`config.mk`:
```
export PLATFORM = asap7
export DESIGN_NAME = store_buffer
export DESIGN_NICKNAME = d
export VERILOG_FILES = /design/src/rtl/sb_pkg.sv /design/src/rtl/sb_fwd_match.sv /design/src/rtl/store_buffer.sv
export SDC_FILE = /design/constraint.sdc
export NUM_CORES = 1
export LEC_CHECK = 0
export BUFFER_PORTS_ARGS = -buffer_cell BUFx2_ASAP7_75t_R
export CAP_MARGIN = 20
export CORE_MARGIN = 1
export CORE_UTILIZATION = 56
export CORNER = TC
export CTS_BUF_LIST = BUFx4_ASAP7_75t_R
export DETAILED_ROUTE_END_ITERATION = 6
export PLACE_DENSITY = 0.8
export SLEW_MARGIN = 20
export SYNTH_ARGS = -nofsm -noshare
export SYNTH_HDL_FRONTEND = slang
export SYNTH_SLANG_ARGS = --single-unit
```
`constraint.sdc`:
```
# times in ps, capacitances in fF
create_clock -name clk -period 540 [get_ports clk]
set_clock_uncertainty 5 [all_clocks]
set_input_delay 54 -clock clk [delete_from_list [all_inputs] [get_ports clk]]
set_output_delay 54 -clock clk [all_outputs]
set_load 1 [all_outputs]
```
`src/rtl/sb_pkg.sv`:
```
// Shared types and sizing for the store buffer: entry record and pointer/count widths.
// The entry field widths are the data_memory address and data widths.
package sb_pkg;

    localparam int SB_DEPTH  = 4;
    localparam int SB_ADDR_W = 32;
    localparam int SB_DATA_W = 32;

    localparam int PTR_W = $clog2(SB_DEPTH);
    localparam int CNT_W = $clog2(SB_DEPTH + 1);

    typedef struct packed {
        logic [SB_ADDR_W-1:0] addr;
        logic [SB_DATA_W-1:0] data;
    } sb_entry_t;

endpackage

```
`src/rtl/sb_fwd_match.sv`:
```
// Store-to-load forwarding lookup: finds the youngest occupied entry whose address
// equals the load address and returns its data.
module sb_fwd_match
    import sb_pkg::*;
#(
    parameter int DEPTH = SB_DEPTH
) (
    input  sb_entry_t                    i_entries [DEPTH],
    input  logic [$clog2(DEPTH)-1:0]     i_head,
    input  logic [$clog2(DEPTH+1)-1:0]   i_count,
    input  logic [SB_ADDR_W-1:0]         i_ld_addr,
    output logic                         o_hit,
    output logic [SB_DATA_W-1:0]         o_data
);

    localparam int PW = $clog2(DEPTH);
    localparam int CW = $clog2(DEPTH + 1);

    logic [PW-1:0] w_idx;

    // Walk entries oldest to youngest by age (idx - head); the last match wins,
    // which keeps priority correct across the pointer wrap.
    always_comb begin
        o_hit  = 1'b0;
        o_data = '0;
        w_idx  = '0;
        for (int age = 0; age < DEPTH; age++) begin
            w_idx = i_head + PW'(age);
            if ((CW'(age) < i_count) && (i_entries[w_idx].addr == i_ld_addr)) begin
                o_hit  = 1'b1;
                o_data = i_entries[w_idx].data;
            end
        end
    end

endmodule

```
`src/rtl/store_buffer.sv`:
```
// FIFO of pending stores between MEM and data_memory: loads own the memory port,
// buffered stores drain one per idle cycle, and loads see the youngest buffered store.
module store_buffer
    import sb_pkg::*;
#(
    parameter int DEPTH  = SB_DEPTH,
    parameter int ADDR_W = SB_ADDR_W,
    parameter int DATA_W = SB_DATA_W
) (
    input  logic                         clk,
    input  logic                         rst_n,
    input  logic                         st_valid,
    input  logic [ADDR_W-1:0]            st_addr,
    input  logic [DATA_W-1:0]            st_data,
    output logic                         st_ready,
    input  logic                         ld_valid,
    input  logic [ADDR_W-1:0]            ld_addr,
    output logic [DATA_W-1:0]            ld_data,
    output logic                         ld_hit,
    output logic                         mem_read,
    output logic                         mem_write,
    output logic [ADDR_W-1:0]            mem_address,
    output logic [DATA_W-1:0]            mem_write_data,
    input  logic [DATA_W-1:0]            mem_read_data,
    output logic                         sb_empty,
    output logic [$clog2(DEPTH+1)-1:0]   sb_count
);

    localparam int PW = $clog2(DEPTH);
    localparam int CW = $clog2(DEPTH + 1);
    localparam logic [CW-1:0] FULL_CNT = CW'(DEPTH);

    sb_entry_t       r_entries [DEPTH];
    logic [PW-1:0]   r_head;
    logic [PW-1:0]   r_tail;
    logic [CW-1:0]   r_count;

    logic            w_full;
    logic            w_empty;
    logic            w_push;
    logic            w_pop;
    logic            w_ld_miss;
    logic            w_fwd_hit;
    logic [DATA_W-1:0] w_fwd_data;

    assign w_full    = (r_count == FULL_CNT);
    assign w_empty   = (r_count == '0);
    assign st_ready  = !w_full;
    assign sb_empty  = w_empty;
    assign sb_count  = r_count;
    assign w_push    = st_valid && !w_full;
    assign ld_hit    = ld_valid && w_fwd_hit;
    assign w_ld_miss = ld_valid && !w_fwd_hit;
    assign w_pop     = mem_write;

    sb_fwd_match #(
        .DEPTH     (DEPTH)
    ) u_fwd_match (
        .i_entries (r_entries),
        .i_head    (r_head),
        .i_count   (r_count),
        .i_ld_addr (ld_addr),
        .o_hit     (w_fwd_hit),
        .o_data    (w_fwd_data)
    );

    always_comb begin
        ld_data = '0;
        if (ld_hit) begin
            ld_data = w_fwd_data;
        end else if (ld_valid) begin
            ld_data = mem_read_data;
        end
    end

    // A missing load owns the single port; otherwise the oldest store drains.
    always_comb begin
        mem_read       = 1'b0;
        mem_write      = 1'b0;
        mem_address    = '0;
        mem_write_data = '0;
        if (w_ld_miss) begin
            mem_read    = 1'b1;
            mem_address = ld_addr;
        end else if (!w_empty) begin
            mem_write      = 1'b1;
            mem_address    = r_entries[r_head].addr;
            mem_write_data = r_entries[r_head].data;
        end
    end

    always_ff @(posedge clk or negedge rst_n) begin
        if (!rst_n) begin
            r_head  <= '0;
            r_tail  <= '0;
            r_count <= '0;
        end else begin
            if (w_push) begin
                r_tail <= r_tail + PW'(1);
            end
            if (w_pop) begin
                r_head <= r_head + PW'(1);
            end
            case ({w_push, w_pop})
                2'b10:   r_count <= r_count + CW'(1);
                2'b01:   r_count <= r_count - CW'(1);
                default: r_count <= r_count;
            endcase
        end
    end

    // Entry contents need no reset; occupancy is carried entirely by r_count.
    always_ff @(posedge clk) begin
        if (w_push) begin
            r_entries[r_tail] <= '{addr: st_addr, data: st_data};
        end
    end

endmodule

```
`asap7_excerpts/config.mk`:
```
# From asap7/config.mk (excerpt)
# The design's config.mk overrides what is set with ?=.
export DONT_USE_CELLS          = *x1p*_ASAP7* *xp*_ASAP7*
export DONT_USE_CELLS          += SDF* ICG*
export IO_PLACER_H             ?= M4
export IO_PLACER_V             ?= M5
export MIN_ROUTING_LAYER       ?= M2
export MIN_CLK_ROUTING_LAYER   ?= M4
export MAX_ROUTING_LAYER       ?= M7
```
`asap7_excerpts/tech.lef`:
```
# From asap7/lef/asap7_tech_1x_201209.lef (excerpt)
LAYER M1
  TYPE ROUTING ;
  DIRECTION VERTICAL ;
  PITCH 0.036 ;
  WIDTH 0.018 ;
END M1
LAYER M2
  TYPE ROUTING ;
  DIRECTION HORIZONTAL ;
  WIDTH 0.018 ;
  PITCH 0.045 0.036 ;
END M2
LAYER M3
  TYPE ROUTING ;
  DIRECTION VERTICAL ;
  PITCH 0.036 ;
  WIDTH 0.018 ;
END M3
LAYER M4
  TYPE ROUTING ;
  DIRECTION HORIZONTAL ;
  PITCH 0.048 ;
  WIDTH 0.024 ;
END M4
LAYER M5
  TYPE ROUTING ;
  DIRECTION VERTICAL ;
  PITCH 0.048 ;
  WIDTH 0.024 ;
END M5
LAYER M6
  TYPE ROUTING ;
  DIRECTION HORIZONTAL ;
  PITCH 0.064 ;
  WIDTH 0.032 ;
END M6
LAYER M7
  TYPE ROUTING ;
  DIRECTION VERTICAL ;
  PITCH 0.064 ;
  WIDTH 0.032 ;
  TYPE ROUTING ;
  DIRECTION VERTICAL ;
END M7
# From asap7/lef/asap7sc7p5t_28_R_1x_220121a.lef (excerpt)
SITE asap7sc7p5t
  CLASS CORE ;
  SIZE 0.054 BY 0.270 ;
END asap7sc7p5t
```
`asap7_excerpts/setRC.tcl`:
```
# From asap7/setRC.tcl (excerpt)
# Resistance in kohm and capacitance in fF, per um of wire. Final timing uses extracted values instead.
set_layer_rc -layer M2 -resistance 4.62311E-02 -capacitance 1.84542E-01
set_layer_rc -layer M3 -resistance 3.63251E-02 -capacitance 1.53955E-01
set_layer_rc -layer M4 -resistance 2.03083E-02 -capacitance 1.89434E-01
set_layer_rc -layer M5 -resistance 1.93005E-02 -capacitance 1.71593E-01
set_layer_rc -layer M6 -resistance 1.18619E-02 -capacitance 1.76146E-01
set_layer_rc -layer M7 -resistance 1.25311E-02 -capacitance 1.47030E-01
set_wire_rc -signal -resistance 3.23151E-02 -capacitance 1.73323E-01
set_wire_rc -clock -resistance 5.13971E-02 -capacitance 1.44549E-01
```
`asap7_excerpts/cells.lib`:
```
/* Parts of the Liberty data used for synthesis and timing (excerpt, values as in the source).
   Cells: for some kinds of gate, the type with the most instances after synthesis (run 1). It also
   covers part of the worst setup path after synthesis (run 1). Delay tables are given for some arcs
   of that path. Further tables are examples, with their first few index points only. All files have
   the units and conditions of the first. Other cells, attributes and tables are omitted. */
/* asap7/lib/NLDM/asap7sc7p5t_AO_RVT_TT_nldm_211120.lib.gz */
library (asap7sc7p5t_AO_RVT_TT_nldm_211120) {
  delay_model : table_lookup;
  capacitive_load_unit (1,ff);
  leakage_power_unit : "1pW";
  time_unit : "1ps";
  voltage_unit : "1V";
  nom_temperature : 25;
  nom_voltage : 0.7;
  operating_conditions (PVT_0P7V_25C) {
    process : 1;
    temperature : 25;
    voltage : 0.7;
  }
  power_lut_template (power_template_7x7_x1) {
    variable_1 : input_transition_time;
    variable_2 : total_output_net_capacitance;
  }
  cell (AO21x1_ASAP7_75t_R) {
    area : 0.08748;
    leakage_power () {
      value : 121.333;
    }
    pin (Y) {
      direction : output;
      function : "(A1 * A2) + (B)";
      internal_power () {
        related_pin : "B";
        when : "(!A1 * !A2)";
        rise_power (power_template_7x7_x1) {
          index_1 ("5, 10, 20");
          index_2 ("0.72, 1.44, 2.88");
          values ( \
            "0.101072, 0.105126, 0.108445", \
            "0.096912, 0.100737, 0.104178", \
            "0.092836, 0.0960597, 0.100402" \
          );
        }
      }
    }
    pin (A1) {
      direction : input;
      capacitance : 0.556025;
    }
    pin (A2) {
      direction : input;
      capacitance : 0.57002;
    }
    pin (B) {
      direction : input;
      capacitance : 0.570737;
    }
  }
}
/* asap7/lib/NLDM/asap7sc7p5t_INVBUF_RVT_TT_nldm_220122.lib.gz */
library (asap7sc7p5t_INVBUF_RVT_TT_nldm_211120) {
  lu_table_template (delay_template_7x7_x1) {
    variable_1 : input_net_transition;
    variable_2 : total_output_net_capacitance;
  }
  cell (BUFx2_ASAP7_75t_R) {
    area : 0.0729;
    pin (Y) {
      direction : output;
      function : "A";
      timing () {
        related_pin : "A";
        timing_sense : positive_unate;
        timing_type : combinational;
        cell_rise (delay_template_7x7_x1) {
          index_1 ("5, 10, 20, 40, 80, 160, 320");
          index_2 ("1.44, 2.88, 5.76, 11.52, 23.04, 46.08, 92.16");
          values ( \
            "17.1391, 20.4947, 26.5415, 38.1179, 60.9729, 106.576, 197.685", \
            "18.9382, 22.2233, 28.3809, 39.8884, 62.7182, 108.327, 199.436", \
            "22.2077, 25.515, 31.5351, 43.0399, 65.9169, 111.526, 202.637", \
            "27.6291, 31.04, 37.1229, 48.6769, 71.4952, 117.088, 208.215", \
            "34.9755, 38.488, 44.615, 56.2311, 79.1033, 124.755, 215.846", \
            "44.65, 48.4698, 54.6971, 66.3408, 89.2373, 135.164, 226.117", \
            "56.8816, 61.3067, 67.9985, 79.7046, 102.412, 148.057, 239.265" \
          );
        }
      }
    }
    pin (A) {
      direction : input;
      capacitance : 0.534279;
    }
  }
}
/* asap7/lib/NLDM/asap7sc7p5t_SEQ_RVT_TT_nldm_220123.lib */
library (asap7sc7p5t_SEQ_RVT_TT_nldm_220123) {
  power_lut_template (passive_power_template_7x1) {
    variable_1 : input_transition_time;
  }
  cell (DFFHQNx1_ASAP7_75t_R) {
    area : 0.2916;
    leakage_power () {
      value : 229.737;
    }
    pin (QN) {
      direction : output;
      function : "IQN";
    }
    pin (CLK) {
      direction : input;
      capacitance : 0.474736;
      internal_power () {
        when : "(!D * !QN)";
        fall_power (passive_power_template_7x1) {
          index_1 ("5, 10");
          values ( \
            "0.573837, 0.570405" \
          );
        }
      }
    }
    pin (D) {
      direction : input;
      capacitance : 0.558822;
    }
    ff (IQN,IQNN) {
      clocked_on : "CLK";
      next_state : "!D";
    }
  }
}
/* asap7/lib/NLDM/asap7sc7p5t_SIMPLE_RVT_TT_nldm_211120.lib.gz */
library (asap7sc7p5t_SIMPLE_RVT_TT_nldm_211120) {
  lu_table_template (delay_template_7x7_x1) {
    variable_1 : input_net_transition;
    variable_2 : total_output_net_capacitance;
  }
  cell (AND4x2_ASAP7_75t_R) {
    area : 0.11664;
    pin (Y) {
      direction : output;
      function : "(A * B * C * D)";
      timing () {
        related_pin : "C";
        timing_sense : positive_unate;
        timing_type : combinational;
        cell_fall (delay_template_7x7_x1) {
          index_1 ("5, 10, 20, 40, 80, 160, 320");
          index_2 ("1.44, 2.88, 5.76, 11.52, 23.04, 46.08, 92.16");
          values ( \
            "17.9257, 20.897, 26.0458, 35.663, 54.4939, 91.9862, 166.833", \
            "19.6229, 22.5934, 27.7368, 37.363, 56.2004, 93.6951, 168.539", \
            "23.3617, 26.3151, 31.4759, 41.0941, 59.9343, 97.4322, 172.285", \
            "29.7547, 32.776, 37.9552, 47.6404, 66.4515, 103.943, 178.81", \
            "38.5748, 41.8472, 47.1748, 56.9662, 75.8387, 113.339, 188.191", \
            "50.5196, 54.1362, 59.7836, 69.719, 88.7459, 126.266, 201.147", \
            "65.8106, 69.9681, 76.4721, 86.726, 105.678, 143.106, 218.073" \
          );
        }
      }
    }
    pin (A) {
      direction : input;
      capacitance : 0.594102;
    }
    pin (B) {
      direction : input;
      capacitance : 0.551155;
    }
    pin (C) {
      direction : input;
      capacitance : 0.548683;
    }
    pin (D) {
      direction : input;
      capacitance : 0.565816;
    }
  }
  cell (NAND2x1_ASAP7_75t_R) {
    area : 0.08748;
    leakage_power () {
      value : 91.2355;
    }
    pin (Y) {
      direction : output;
      function : "(!A) + (!B)";
    }
    pin (A) {
      direction : input;
      capacitance : 0.990183;
    }
    pin (B) {
      direction : input;
      capacitance : 0.990331;
    }
  }
  cell (NOR2x1_ASAP7_75t_R) {
    area : 0.08748;
    leakage_power () {
      value : 82.0628;
    }
    pin (Y) {
      direction : output;
      function : "(!A * !B)";
    }
    pin (A) {
      direction : input;
      capacitance : 1.00136;
    }
    pin (B) {
      direction : input;
      capacitance : 1.01718;
    }
  }
}
```
# --- The excerpt's cells in the synthesized netlist (run 1) ---
synth_cells_by_type:
  columns: ["cell_type", "n", "area_um2"]
  rows:
  - ["AO21x1", 396, 34.642]
  - ["NAND2x1", 329, 28.781]
  - ["NOR2x1", 275, 24.057]
  - ["DFFHQNx1", 256, 74.650]
  - ["BUFx2", 183, 13.341]
  - ["AND4x2", 2, 0.233]
  - ["types not in the excerpt (45)", 1452, 163.179]
  - ["all cells", 2893, 338.883]

# --- Cell delays on the worst setup path before layout (run 1) ---
# No wires, ideal clock.
synth_path_start:
  path_kind: "reg-to-output"
  launch_clk_at_ps: 0.0
synth_arcs:
  columns: ["cell_type", "pins", "edges", "input_slew_ps", "output_load_fF", "cell_delay_ps", "out_arrival_ps"]
  rows:
  - ["DFFASRHQNx1", "CLK->QN", "rise->fall", 0.0, 5.44, 77.4, 77.4]
  - ["INVx3", "A->Y", "fall->rise", 54.4, 4.92, 24.2, 101.6]
  - ["BUFx3", "A->Y", "rise->rise", 27.8, 4.99, 27.9, 129.6]
  - ["BUFx2", "A->Y", "rise->rise", 19.2, 4.86, 29.4, 159.0]
  - ["BUFx2", "A->Y", "rise->rise", 25.2, 5.60, 32.6, 191.6]
  - ["AO21x1", "A1->Y", "rise->rise", 28.4, 0.94, 22.4, 214.0]
  - ["XNOR2x2", "B->Y", "rise->fall", 13.2, 0.39, 33.8, 247.8]
  - ["OA211x2", "B->Y", "fall->fall", 8.4, 1.07, 35.3, 283.0]
  - ["AND4x2", "C->Y", "fall->fall", 14.3, 2.15, 22.7, 305.7]
  - ["AO32x2", "A3->Y", "fall->fall", 11.5, 3.08, 43.4, 349.1]
  - ["OR3x1", "B->Y", "fall->fall", 20.3, 1.20, 33.4, 382.6]
  - ["BUFx6f", "A->Y", "fall->fall", 15.2, 8.31, 23.5, 406.0]
  - ["INVx4", "A->Y", "fall->rise", 14.2, 3.35, 10.1, 416.1]
  - ["BUFx12f", "A->Y", "rise->rise", 11.3, 9.49, 19.1, 435.1]
  - ["BUFx6f", "A->Y", "rise->rise", 12.4, 8.26, 21.5, 456.6]
  - ["NOR3x1", "C->Y", "rise->fall", 16.4, 0.57, 15.1, 471.7]
  - ["AO21x2", "B->Y", "fall->fall", 15.5, 1.00, 27.0, 498.7]
synth_capture:
  t_arrival_ps: 498.7
  required_ps: 481.0
  path_slack_ps: -17.7

==> results of run 1 <==
[power by group through the flow]
stage	Sequential (uW)	Clock [uW]	Combinational, uW
floorplan	1430	0	3650
global placement	1470	0	4340
detailed placement	1470	0	4410
CTS	1450	442	4470
global route	1470	466	4700
finish	1450	440	4550
[registers in the layout (all words and copies together), names as in the netlist]
register,count
r_head,2
sb_count,3
r_tail,2
r_entries,256
[layer usage]
metal | GRT usage | vias up | part of all wire
M1 | - | 11152 | -
M2 | 0.320 | 15300 | 0.31
M3 | 0.325 | 2378 | 0.50
M4 | 0.0479 | 342 | 0.15
M5 | 0.0388 | 12 | 0.038
M6 | 0 | 0 | 0.0011
M7 | 0 | - | 0
[kinds of logic (layout without fill, tap and decap cells)]
group	after synthesis	after routing
buffers and inverters	476	1010
other	1	7
AND/OR/NAND/NOR	982	982
flip-flops	263	263
AO/OA/AOI/OAI	1105	1105
XOR/XNOR	66	66
[layout make-up]
cell class | count | area share
inverter | 226 | 0.0259
clock buffer | 64 | 0.0167
tap | 180 | 0.0134
sequential | 263 | 0.198
timing repair buffer | 704 | 0.155
multi-input combinational | 2153 | 0.588
tie | 7 | 0.000783
clock inverter | 16 | 0.00265
[metrics by stage]
step	std cells	total power (uW)	instance area [um2]	hold slack [ps]
floorplan	2899	5080	341	27.8
global placement	3345	5810	368	48.6
detailed placement	3345	5890	368	48.7
CTS	3571	6360	387	0.0663
global route	3613	6640	391	0.133
finish	3613	6450	391	5.74
[worst max-delay path: stages, from the launching register on]
cell and delay (ps):
DFFASRHQNx1 66, BUFx10 37, BUFx12f 29, BUFx3 21, NAND2x1 15, OA211x2 36, OR3x1 20, AND4x1 31
AND4x1 38, AND4x2 42, AO32x2 32, OR3x1 27, INVx4 19, BUFx6f 32, AND2x2 27, AO21x1 22
BUFx2 22
[synth_stat cells, types with 3 or more instances]
cell type / number / area share
AND5x1: 8 / 0.0028
OA33x2: 17 / 0.0073
AO211x2: 31 / 0.021
DFFASRHQNx1: 7 / 0.0078
NOR2x1: 275 / 0.071
BUFx4f: 15 / 0.0052
OAI22x1: 33 / 0.014
AOI22x1: 3 / 0.0013
NAND3x1: 18 / 0.0085
NAND2x1: 329 / 0.085
INVx1: 223 / 0.029
AO31x2: 32 / 0.022
XOR2x2: 6 / 0.0028
AOI21x1: 53 / 0.018
OR4x1: 15 / 0.0045
DFFHQNx1: 256 / 0.22
BUFx3: 19 / 0.0049
AND4x1: 59 / 0.018
OAI21x1: 61 / 0.021
BUFx4: 3 / 0.00090
BUFx6f: 21 / 0.0090
BUFx12f: 8 / 0.0062
OR3x1: 69 / 0.018
AND2x2: 147 / 0.038
OA21x2: 175 / 0.053
AOI221x1: 4 / 0.0024
OA211x2: 194 / 0.067
XNOR2x2: 58 / 0.027
AO221x1: 35 / 0.015
AO21x1: 396 / 0.10
AOI211x1: 57 / 0.029
NOR3x1: 14 / 0.0066
BUFx2: 183 / 0.039
OR2x2: 12 / 0.0031
AO21x2: 7 / 0.0021
OR5x1: 3 / 0.0010
AND2x4: 3 / 0.0013
AND3x1: 27 / 0.0070
[final timing paths]
kind,start,to,depth (start not counted)
worst max register to register,r_head[0],sb_count[2],16
worst min-delay path,st_addr[21],r_entries[117],4
max in group asynchronous,rst_n,sb_count[1],6
worst max-delay path,r_head[0],mem_address[25],16
worst min register to register,r_entries[138],r_entries[138],2
min in group asynchronous,rst_n,sb_count[0],6
[what timing repair did]
action / CTS / global route
hold endpoints to repair: 265 / 131
hold buffers: 145 / 40
resized for setup: 11 / 29
setup buffers: 1 / 2
pin swaps: 2 / 2
endpoints found under the setup margin: 102 / 104
==> flow_summary_export.csv, run 1 <==
group,metric,value,unit
timing,worst_pin_slew,286,ps
die,die_h,26.6,um
clocking,cts_buffer_depth,3,
synthesis,synth_simple_gate_area_frac,0.265,
synthesis,synth.distinct_cells,51,
clocking,cts_root_buf,"BUFx4",
power,p_clk_frac,0.068,
die,start_util,0.568,
drt,route.m3.wl,4600,um
drt,m2Wirelength,2860,um
grt,grt_pass1_wl,13800,um
synthesis,seq_area_frac_synth,0.228,
timing,setup_ws,-156,ps
timing,fmax,1440,MHz
drt,drtIter0Drc,778,
finish,nets,3535,
grt,first_global_vias,26379,
clocking,path_clk_slew,18,ps
power,switching_power,2780,uW
timing,slew_headroom,0.107,
power,p_int,3660,uW
synthesis,synth-xor-area-share,0.0313,
finish,seq_area,77.3,um2
setup_path,startpoint_type,"flop",
synthesis,synthAdderAreaFrac,0,
timing,min_period,696,ps
grt,grt_max_degree,129,
drt,viasPerCell,8.08,
setup_path,crit_arrival,637,ps
setup_path,crit_type,"reg2out",
placement,gp_congestion,0.703,
power,powerDensity,16500,mW/mm2
clocking,cts_tree,"built",
clocking,htree_levels,2,
timing,slew_violations,0,
clocking,numClockSinks,263,
drt,wl_m4,1350,um
setup_path,critPathMaxFanout,17,
placement,port_buffers,235,
placement,hpwlAfterDp,7050,um
placement,pre_cts_slack,-42.0,ps
setup_path,worstPathRequired,481,ps
power,swShare,0.432,
timing,setup_tns,-14626,ps
synthesis,synth_comb_area_leader,"compound AO/OA/AOI/OAI gates",
hold_path,hp-class,"in2reg",
grt,gr-usage-all-layers,0.151,
synthesis,async_flop_share,0.0266,
drt,wl_per_cell,2.54,um
die,rows,90,
run_status,status,"complete, but fails checks",
timing,period_share,1.29,
timing,finalHoldViolCount,0,
die,design.die.area,708,um2
power,power_leakage,0.330,uW
timing,rsz0062_at_grt,"true",
die,coreArea,597,um2
power,ir_drop,0.00633,V
drt,num_vias,29184,
synthesis,synth-main-ff-cell,"DFFHQNx1",
power,seqPwrFrac,0.226,
die,die_x,26.6,um
finish,n_fill_cell,3065,
finish,final_core_util,0.655,
finish,layout_commonest_cell,"AO21x1",
finish,multi_input_area,230,um2
run_status,violations,"negative setup slack",
synthesis,syn_avg_cell_area,0.117,um2
grt,grt-ovfl-total,0,
drt,dr.pass1.iters,5,
synthesis,netlist_instances,2893,
clocking,cts_buffers,48,
setup_path,end_kind,"primary output",
drt,ant_nets,0,
drt,routed_wl,9170,um
finish,most-common-layout-cells,"AO21x1 (396), BUFx2 (393), NAND2x1 (328), NOR2x1 (275), DFFHQNx1 (256)",
setup_path,r2r_slack,-18,ps
finish,diodes,0,
synthesis,synth-compound-area-share,0.380,
job,cap_violations,0,
finish,final_layout_size_suffix_gt1_frac,0.432,
finish,synthToLayoutAreaGrowth,15.3,%
synthesis,yosys_warnings,1,
clocking,clk_latency,103,ps
die,pin_count,236,
drt,drcViolationCount,0,
synthesis,netlist_area,339,um2
power,p_comb_frac,0.706,
timing,finalSetupViolCount,103,
synthesis,ys_ff_latch,263,
No activity file was read; power rests on OpenSTA's default activity.
==> run 2: changes to the inputs <==
- CORE_UTILIZATION: 56 -> 55
- CTS_BUF_LIST: BUFx4_ASAP7_75t_R -> BUFx16f_ASAP7_75t_R
- PLACE_DENSITY: 0.8 -> 0.79
- SLEW_MARGIN: 20 -> 10
==> run 2 against run 1 <==
The flow still finishes with violations (negative setup slack). Via count down 0.22%. Highest routed layer is now M7. Register-to-register slack worse by 21 ps. Sequential share of layout area down 0.12 points. Global-route usage up 0.083 points. Core utilization down 0.88 points. Critical endpoint is now mem_write_data[21].
==> flow_summary_export.csv, run 2 (synthesis results as in run 1) <==
group,metric,value,unit
timing,slew_headroom,0.122,
finish,synthToLayoutAreaGrowth,16.1,%
placement,port_buffers,235,
die,design.die.area,719,um2
placement,hpwlAfterDp,6990,um
finish,seq_area,77.3,um2
finish,layout_commonest_cell,"AO21x1",
die,start_util,0.556,
setup_path,r2r_cells,19,
placement,gp_congestion,0.672,
drt,wl_per_cell,2.76,um
clocking,cts_root_buf,"BUFx16f",
timing,setup_tns,-12227,ps
grt,first_global_vias,25999,
setup_path,r2r_start,"r_head[0]",
grt,grt_pass1_wl,14200,um
power,ir_drop,0.00762,V
finish,final_core_util,0.646,
timing,min_period,677,ps
setup_path,r2r_end,"sb_count[2]",
finish,n_fill_cell,2914,
drt,drcViolationCount,0,
finish,final_layout_size_suffix_gt1_frac,0.412,
setup_path,cp-endpoint,"mem_write_data[21]",
finish,largest_reg_flops,256,
timing,rsz0062_at_grt,"true",
clocking,clk_latency,76,ps
drt,routed_wl,9580,um
power,power_leakage,0.344,uW
grt,gr-usage-all-layers,0.152,
grt,grt_max_degree,129,
die,rows,91,
clocking,cts_tree,"built",
setup_path,crit_type,"reg2out",
timing,finalSetupViolCount,102,
clocking,htree_levels,1,
clocking,numClockSinks,263,
die,coreArea,609,um2
timing,worst_pin_slew,281,ps
drt,drtIter0Drc,767,
job,cap_violations,0,
setup_path,r2r_slack,-39,ps
power,powerDensity,16900,mW/mm2
run_status,status,"complete, but fails checks",
clocking,cts_buffers,17,
placement,pre_cts_slack,-47.1,ps
grt,grt-ovfl-total,0,
run_status,violations,"negative setup slack",
die,die_x,26.8,um
drt,dr.pass1.iters,6,
finish,regMostFlops,"r_entries",
setup_path,crit_arrival,618,ps
setup_path,critPathMaxFanout,35,
setup_path,cp-startpoint,"r_head[1]",
drt,viasPerCell,8.38,
timing,finalHoldViolCount,0,
die,pin_count,236,
clocking,cts_buffer_depth,3,
setup_path,startpoint_type,"flop",
drt,num_vias,29121,
finish,most-common-layout-cells,"AO21x1 (396), NAND2x1 (321), BUFx3 (282), NOR2x1 (274), DFFHQNx1 (256)",
finish,multi_input_area,231,um2
drt,ant_nets,0,
die,die_h,26.8,um
drt,route.m3.wl,4760,um
finish,diodes,0,
setup_path,worstPathRequired,481,ps
clocking,path_clk_slew,16,ps
drt,m2Wirelength,3060,um
timing,setup_ws,-137,ps
timing,fmax,1480,MHz
timing,slew_violations,0,
setup_path,end_kind,"primary output",
drt,wl_m4,1440,um
timing,period_share,1.25,
finish,nets,3413,
hold_path,hp-class,"in2reg",
[run 2: changes by cell type in the layout (fill, tap and decap cells not counted), moves of 3 or more]
cell | previous run | this run
BUFx2 | 393 | 206
BUFx4 | 64 | 3
BUFx3 | 241 | 282
BUFx12f | 4 | 35
BUFx16f | 0 | 20
BUFx4f | 2 | 15
INVx2 | 13 | 4
NAND2x1 | 328 | 321
NAND2x2 | 1 | 8
BUFx6f | 59 | 64
INVx6 | 1 | 4
[run 2: worst max-delay path: stages (launching register included)]
cell         delay, ps
DFFASRHQNx1         63
BUFx6f              28
BUFx12f             22
CKINVDCx16          10
BUFx12f             27
OA211x2             41
BUFx3               21
OAI21x1             12
AND4x1              34
AND4x1              36
AND4x2              40
AO32x2              32
OR3x2               33
INVx5               22
BUFx12f             25
BUFx12f             24
AOI211x1            18
BUFx3               29
[run 2: stage by stage]
step	cell area [um2]	instances	hold slack (ps)	total power, uW
after global placement	367	3324	49.6	5760
after detailed placement	367	3324	49.8	5840
after CTS	389	3455	0.195	6510
after global routing	393	3474	0.195	6830
after floorplan	341	2899	27.8	5080
final	393	3474	1.46	6650
[run 2: area by class of cell]
class,count,area share
clock buffer,19,0.0155
clock inverter,11,0.00315
inverter,226,0.0266
multi-input combinational,2153,0.587
sequential,263,0.197
tap,182,0.0135
tie,7,0.000778
timing repair buffer,610,0.156
timing repair inverter,3,0.000741
[run 2: what timing repair did]
item / in CTS / in global routing
hold buffers: 53 / 3
cloned: 26 / 2
pin swaps: 26 / 25
setup endpoints to repair: 101 / 104
resized for setup: 179 / 47
setup buffers: 22 / 18
endpoints found under the hold margin: 190 / 5
[run 2: report_power, final]
group	internal (uW)	switching, uW
Sequential	1130	331
Combinational	2420	2290
Clock	253	230
Total	3800	2850
[run 2: routing by layer]
layer	vias up	GRT usage	part of all wire
M2	15498	0.336	0.32
M7	-	0.000925	0.00063
M1	10889	-	-
M4	292	0.0467	0.15
M3	2430	0.322	0.50
M6	2	0	0.00063
M5	10	0.0299	0.032
[run 2: how the worst min path moves through the flow]
stage / to / slack (ps) / cells after the start / startpoint
6_report: r_entries[174] / 1 / 2 / st_addr[14]
5_1_grt: r_entries[57] / 0.2 / 2 / st_addr[25]
4_1_cts: r_entries[13] / 0.2 / 2 / st_data[13]
3_5_place_dp: r_tail[0] / 50 / 1 / rst_n
3_3_place_gp: r_tail[1] / 50 / 1 / rst_n
2_1_floorplan: r_head[0] / 28 / 0 / rst_n
==> run 3: changes to the inputs <==
- RECOVER_POWER: not set -> 25
==> run 3 against run 2 <==
The run ends with max-slew violations, negative setup slack unresolved. Maximum frequency up 0.16%. Clock-buffer cell count is the same. Routed wire length is essentially flat. Flip-flop and latch count is the same. Global-route usage is the same. Via count fell by 0.52%.
==> flow_summary_export.csv, run 3 (synthesis results as in run 1) <==
group,metric,value,unit
drt,routed_wl,9580,um
clocking,clk_latency,75,ps
drt,viasPerCell,8.34,
timing,slew_violations,176,
drt,dr.pass1.iters,6,
grt,grt-ovfl-total,0,
hold_path,hp-class,"in2reg",
clocking,path_clk_slew,15,ps
drt,drcViolationCount,0,
timing,finalSetupViolCount,105,
clocking,cts_root_buf,"BUFx16f",
power,p_comb_frac,0.708,
timing,min_period,676,ps
placement,hpwlAfterDp,6990,um
setup_path,r2r_start,"r_head[0]",
setup_path,crit_arrival,617,ps
hold_path,min_to,"r_entries[46]",
grt,use_m4,0.0467,
hold_path,holdPathStages,2,
placement,place_area,367,um2
power,power_leakage,0.343,uW
placement,port_buffers,235,
die,start_util,0.556,
power,p_clk_frac,0.073,
drt,wl_per_cell,2.76,um
grt,grt_max_degree,129,
die,die_h,26.8,um
timing,period_share,1.25,
drt,drtIter0Drc,726,
drt,num_vias,28970,
clocking,htree_levels,1,
timing,fmax,1480,MHz
grt,grt_pass1_wl,14200,um
setup_path,startpoint_type,"flop",
setup_path,r2r_end,"sb_count[2]",
finish,finalInstanceArea,393,um2
clocking,numClockSinks,263,
setup_path,r2r_slack,-39,ps
placement,gp_congestion,0.672,
power,switching_power,2850,uW
timing,finalHoldViolCount,0,
finish,diodes,0,
finish,most-common-layout-cells,"AO21x1 (396), NAND2x1 (321), BUFx3 (278), NOR2x1 (274), DFFHQNx1 (256)",
power,swShare,0.428,
setup_path,worstPathRequired,481,ps
power,ir_drop,0.00761,V
setup_path,critPathMaxFanout,35,
setup_path,end_kind,"primary output",
grt,first_global_vias,25999,
setup_path,r2r_cells,19,
timing,setup_tns,-12277,ps
finish,largest_reg_flops,256,
grt,gr-usage-all-layers,0.152,
finish,regMostFlops,"r_entries",
timing,setup_ws,-136,ps
run_status,status,"complete, but fails checks",
clocking,cts_buffer_depth,3,
finish,final_core_util,0.645,
finish,final_layout_size_suffix_gt1_frac,0.412,
die,pin_count,236,
run_status,violations,"max-slew violations, negative setup slack",
power,seqPwrFrac,0.219,
die,coreArea,609,um2
timing,slew_headroom,-0.552,
timing,worst_pin_slew,497,ps
finish,nets,3413,
job,cap_violations,0,
hold_path,min-delay-start,"st_addr[14]",
power,powerDensity,16900,mW/mm2
power,p_int,3800,uW
finish,layout_commonest_cell,"AO21x1",
grt,gr-usage-m3,0.322,
grt,top_usage_layer,"M2",
drt,ant_nets,0,
die,rows,91,
clocking,cts_buffers,17,
timing,rsz0062_at_grt,"true",
finish,synthToLayoutAreaGrowth,16.0,%
setup_path,crit_type,"reg2out",
die,design.die.area,719,um2
die,die_x,26.8,um
grt,m2_usage,0.336,
clocking,cts_tree,"built",
==> run 3: per-layer routing <==
| metal | vias to the layer above | wire length (um) |
|---|---|---|
| M4 | 267 | 1440 |
| M7 | - | 6 |
| M5 | 10 | 311 |
| M2 | 15408 | 3060 |
| M3 | 2394 | 4760 |
| M1 | 10889 | - |
| M6 | 2 | 6 |
==> run 3: worst max path at each step <==
stage	start	endpoint	depth (start not counted)	slack (ps)
2_1_floorplan	r_head[0]	mem_address[9]	17	-7
3_3_place_gp	r_head[1]	mem_write_data[24]	16	-43
3_5_place_dp	r_head[1]	mem_write_data[20]	16	-47
4_1_cts	r_head[0]	mem_address[18]	17	-120
5_1_grt	r_head[1]	mem_write_data[20]	17	-140
6_report	r_head[1]	mem_write_data[20]	16	-136
==> run 3: stage by stage <==
step / hold slack (ps) / power (uW) / setup slack, ps / cells
finish: 2.02 / 6660 / -136 / 3474
global route: 0.195 / 6830 / -140 / 3474
CTS: 0.195 / 6510 / -120 / 3455
detailed placement: 49.8 / 5840 / -47.1 / 3324
global placement: 49.6 / 5760 / -43.4 / 3324
floorplan: 27.8 / 5080 / -7.11 / 2899
==> run 3: layout make-up <==
| class | instances | area (um2) |
|---|---|---|
| Clock inverter | 11 | 1.24 |
| Tie cell | 7 | 0.306 |
| Timing Repair inverter | 3 | 0.292 |
| Multi-Input combinational cell | 2153 | 231 |
| Inverter | 226 | 10.5 |
| Tap cell | 182 | 5.31 |
| Fill cell | 2919 | 216 |
| Sequential cell | 263 | 77.3 |
| Timing Repair Buffer | 610 | 61.1 |
| Clock buffer | 19 | 6.09 |
==> run 3: timing repair <==
action / in CTS / in global routing
resized for setup: 179 / 47
hold buffers: 53 / 3
setup endpoints to repair: 101 / 104
cloned: 26 / 2
setup buffers: 22 / 18
endpoints found under the hold margin: 190 / 5
pin swaps: 26 / 25
==> run 3: critical path, stage by stage (launching register included) <==
cell         delay [ps]
DFFASRHQNx1          65
BUFx6f               30
BUFx6f               21
BUFx12f              20
OA211x2              53
BUFx3                22
OAI21x1              12
AND4x1               34
AND4x1               37
AND4x2               40
AO32x2               32
OR3x2                33
INVx5                22
BUFx12f              25
BUFx12f              24
AOI211x1             18
BUFx3                28
==> run 3: power by group through the flow <==
stage | Clock, uW | Sequential [uW] | Combinational (uW)
final | 483 | 1460 | 4710
after global routing | 501 | 1480 | 4850
after floorplan | 0 | 1430 | 3650
after detailed placement | 0 | 1470 | 4370
after global placement | 0 | 1470 | 4300
after CTS | 484 | 1460 | 4570
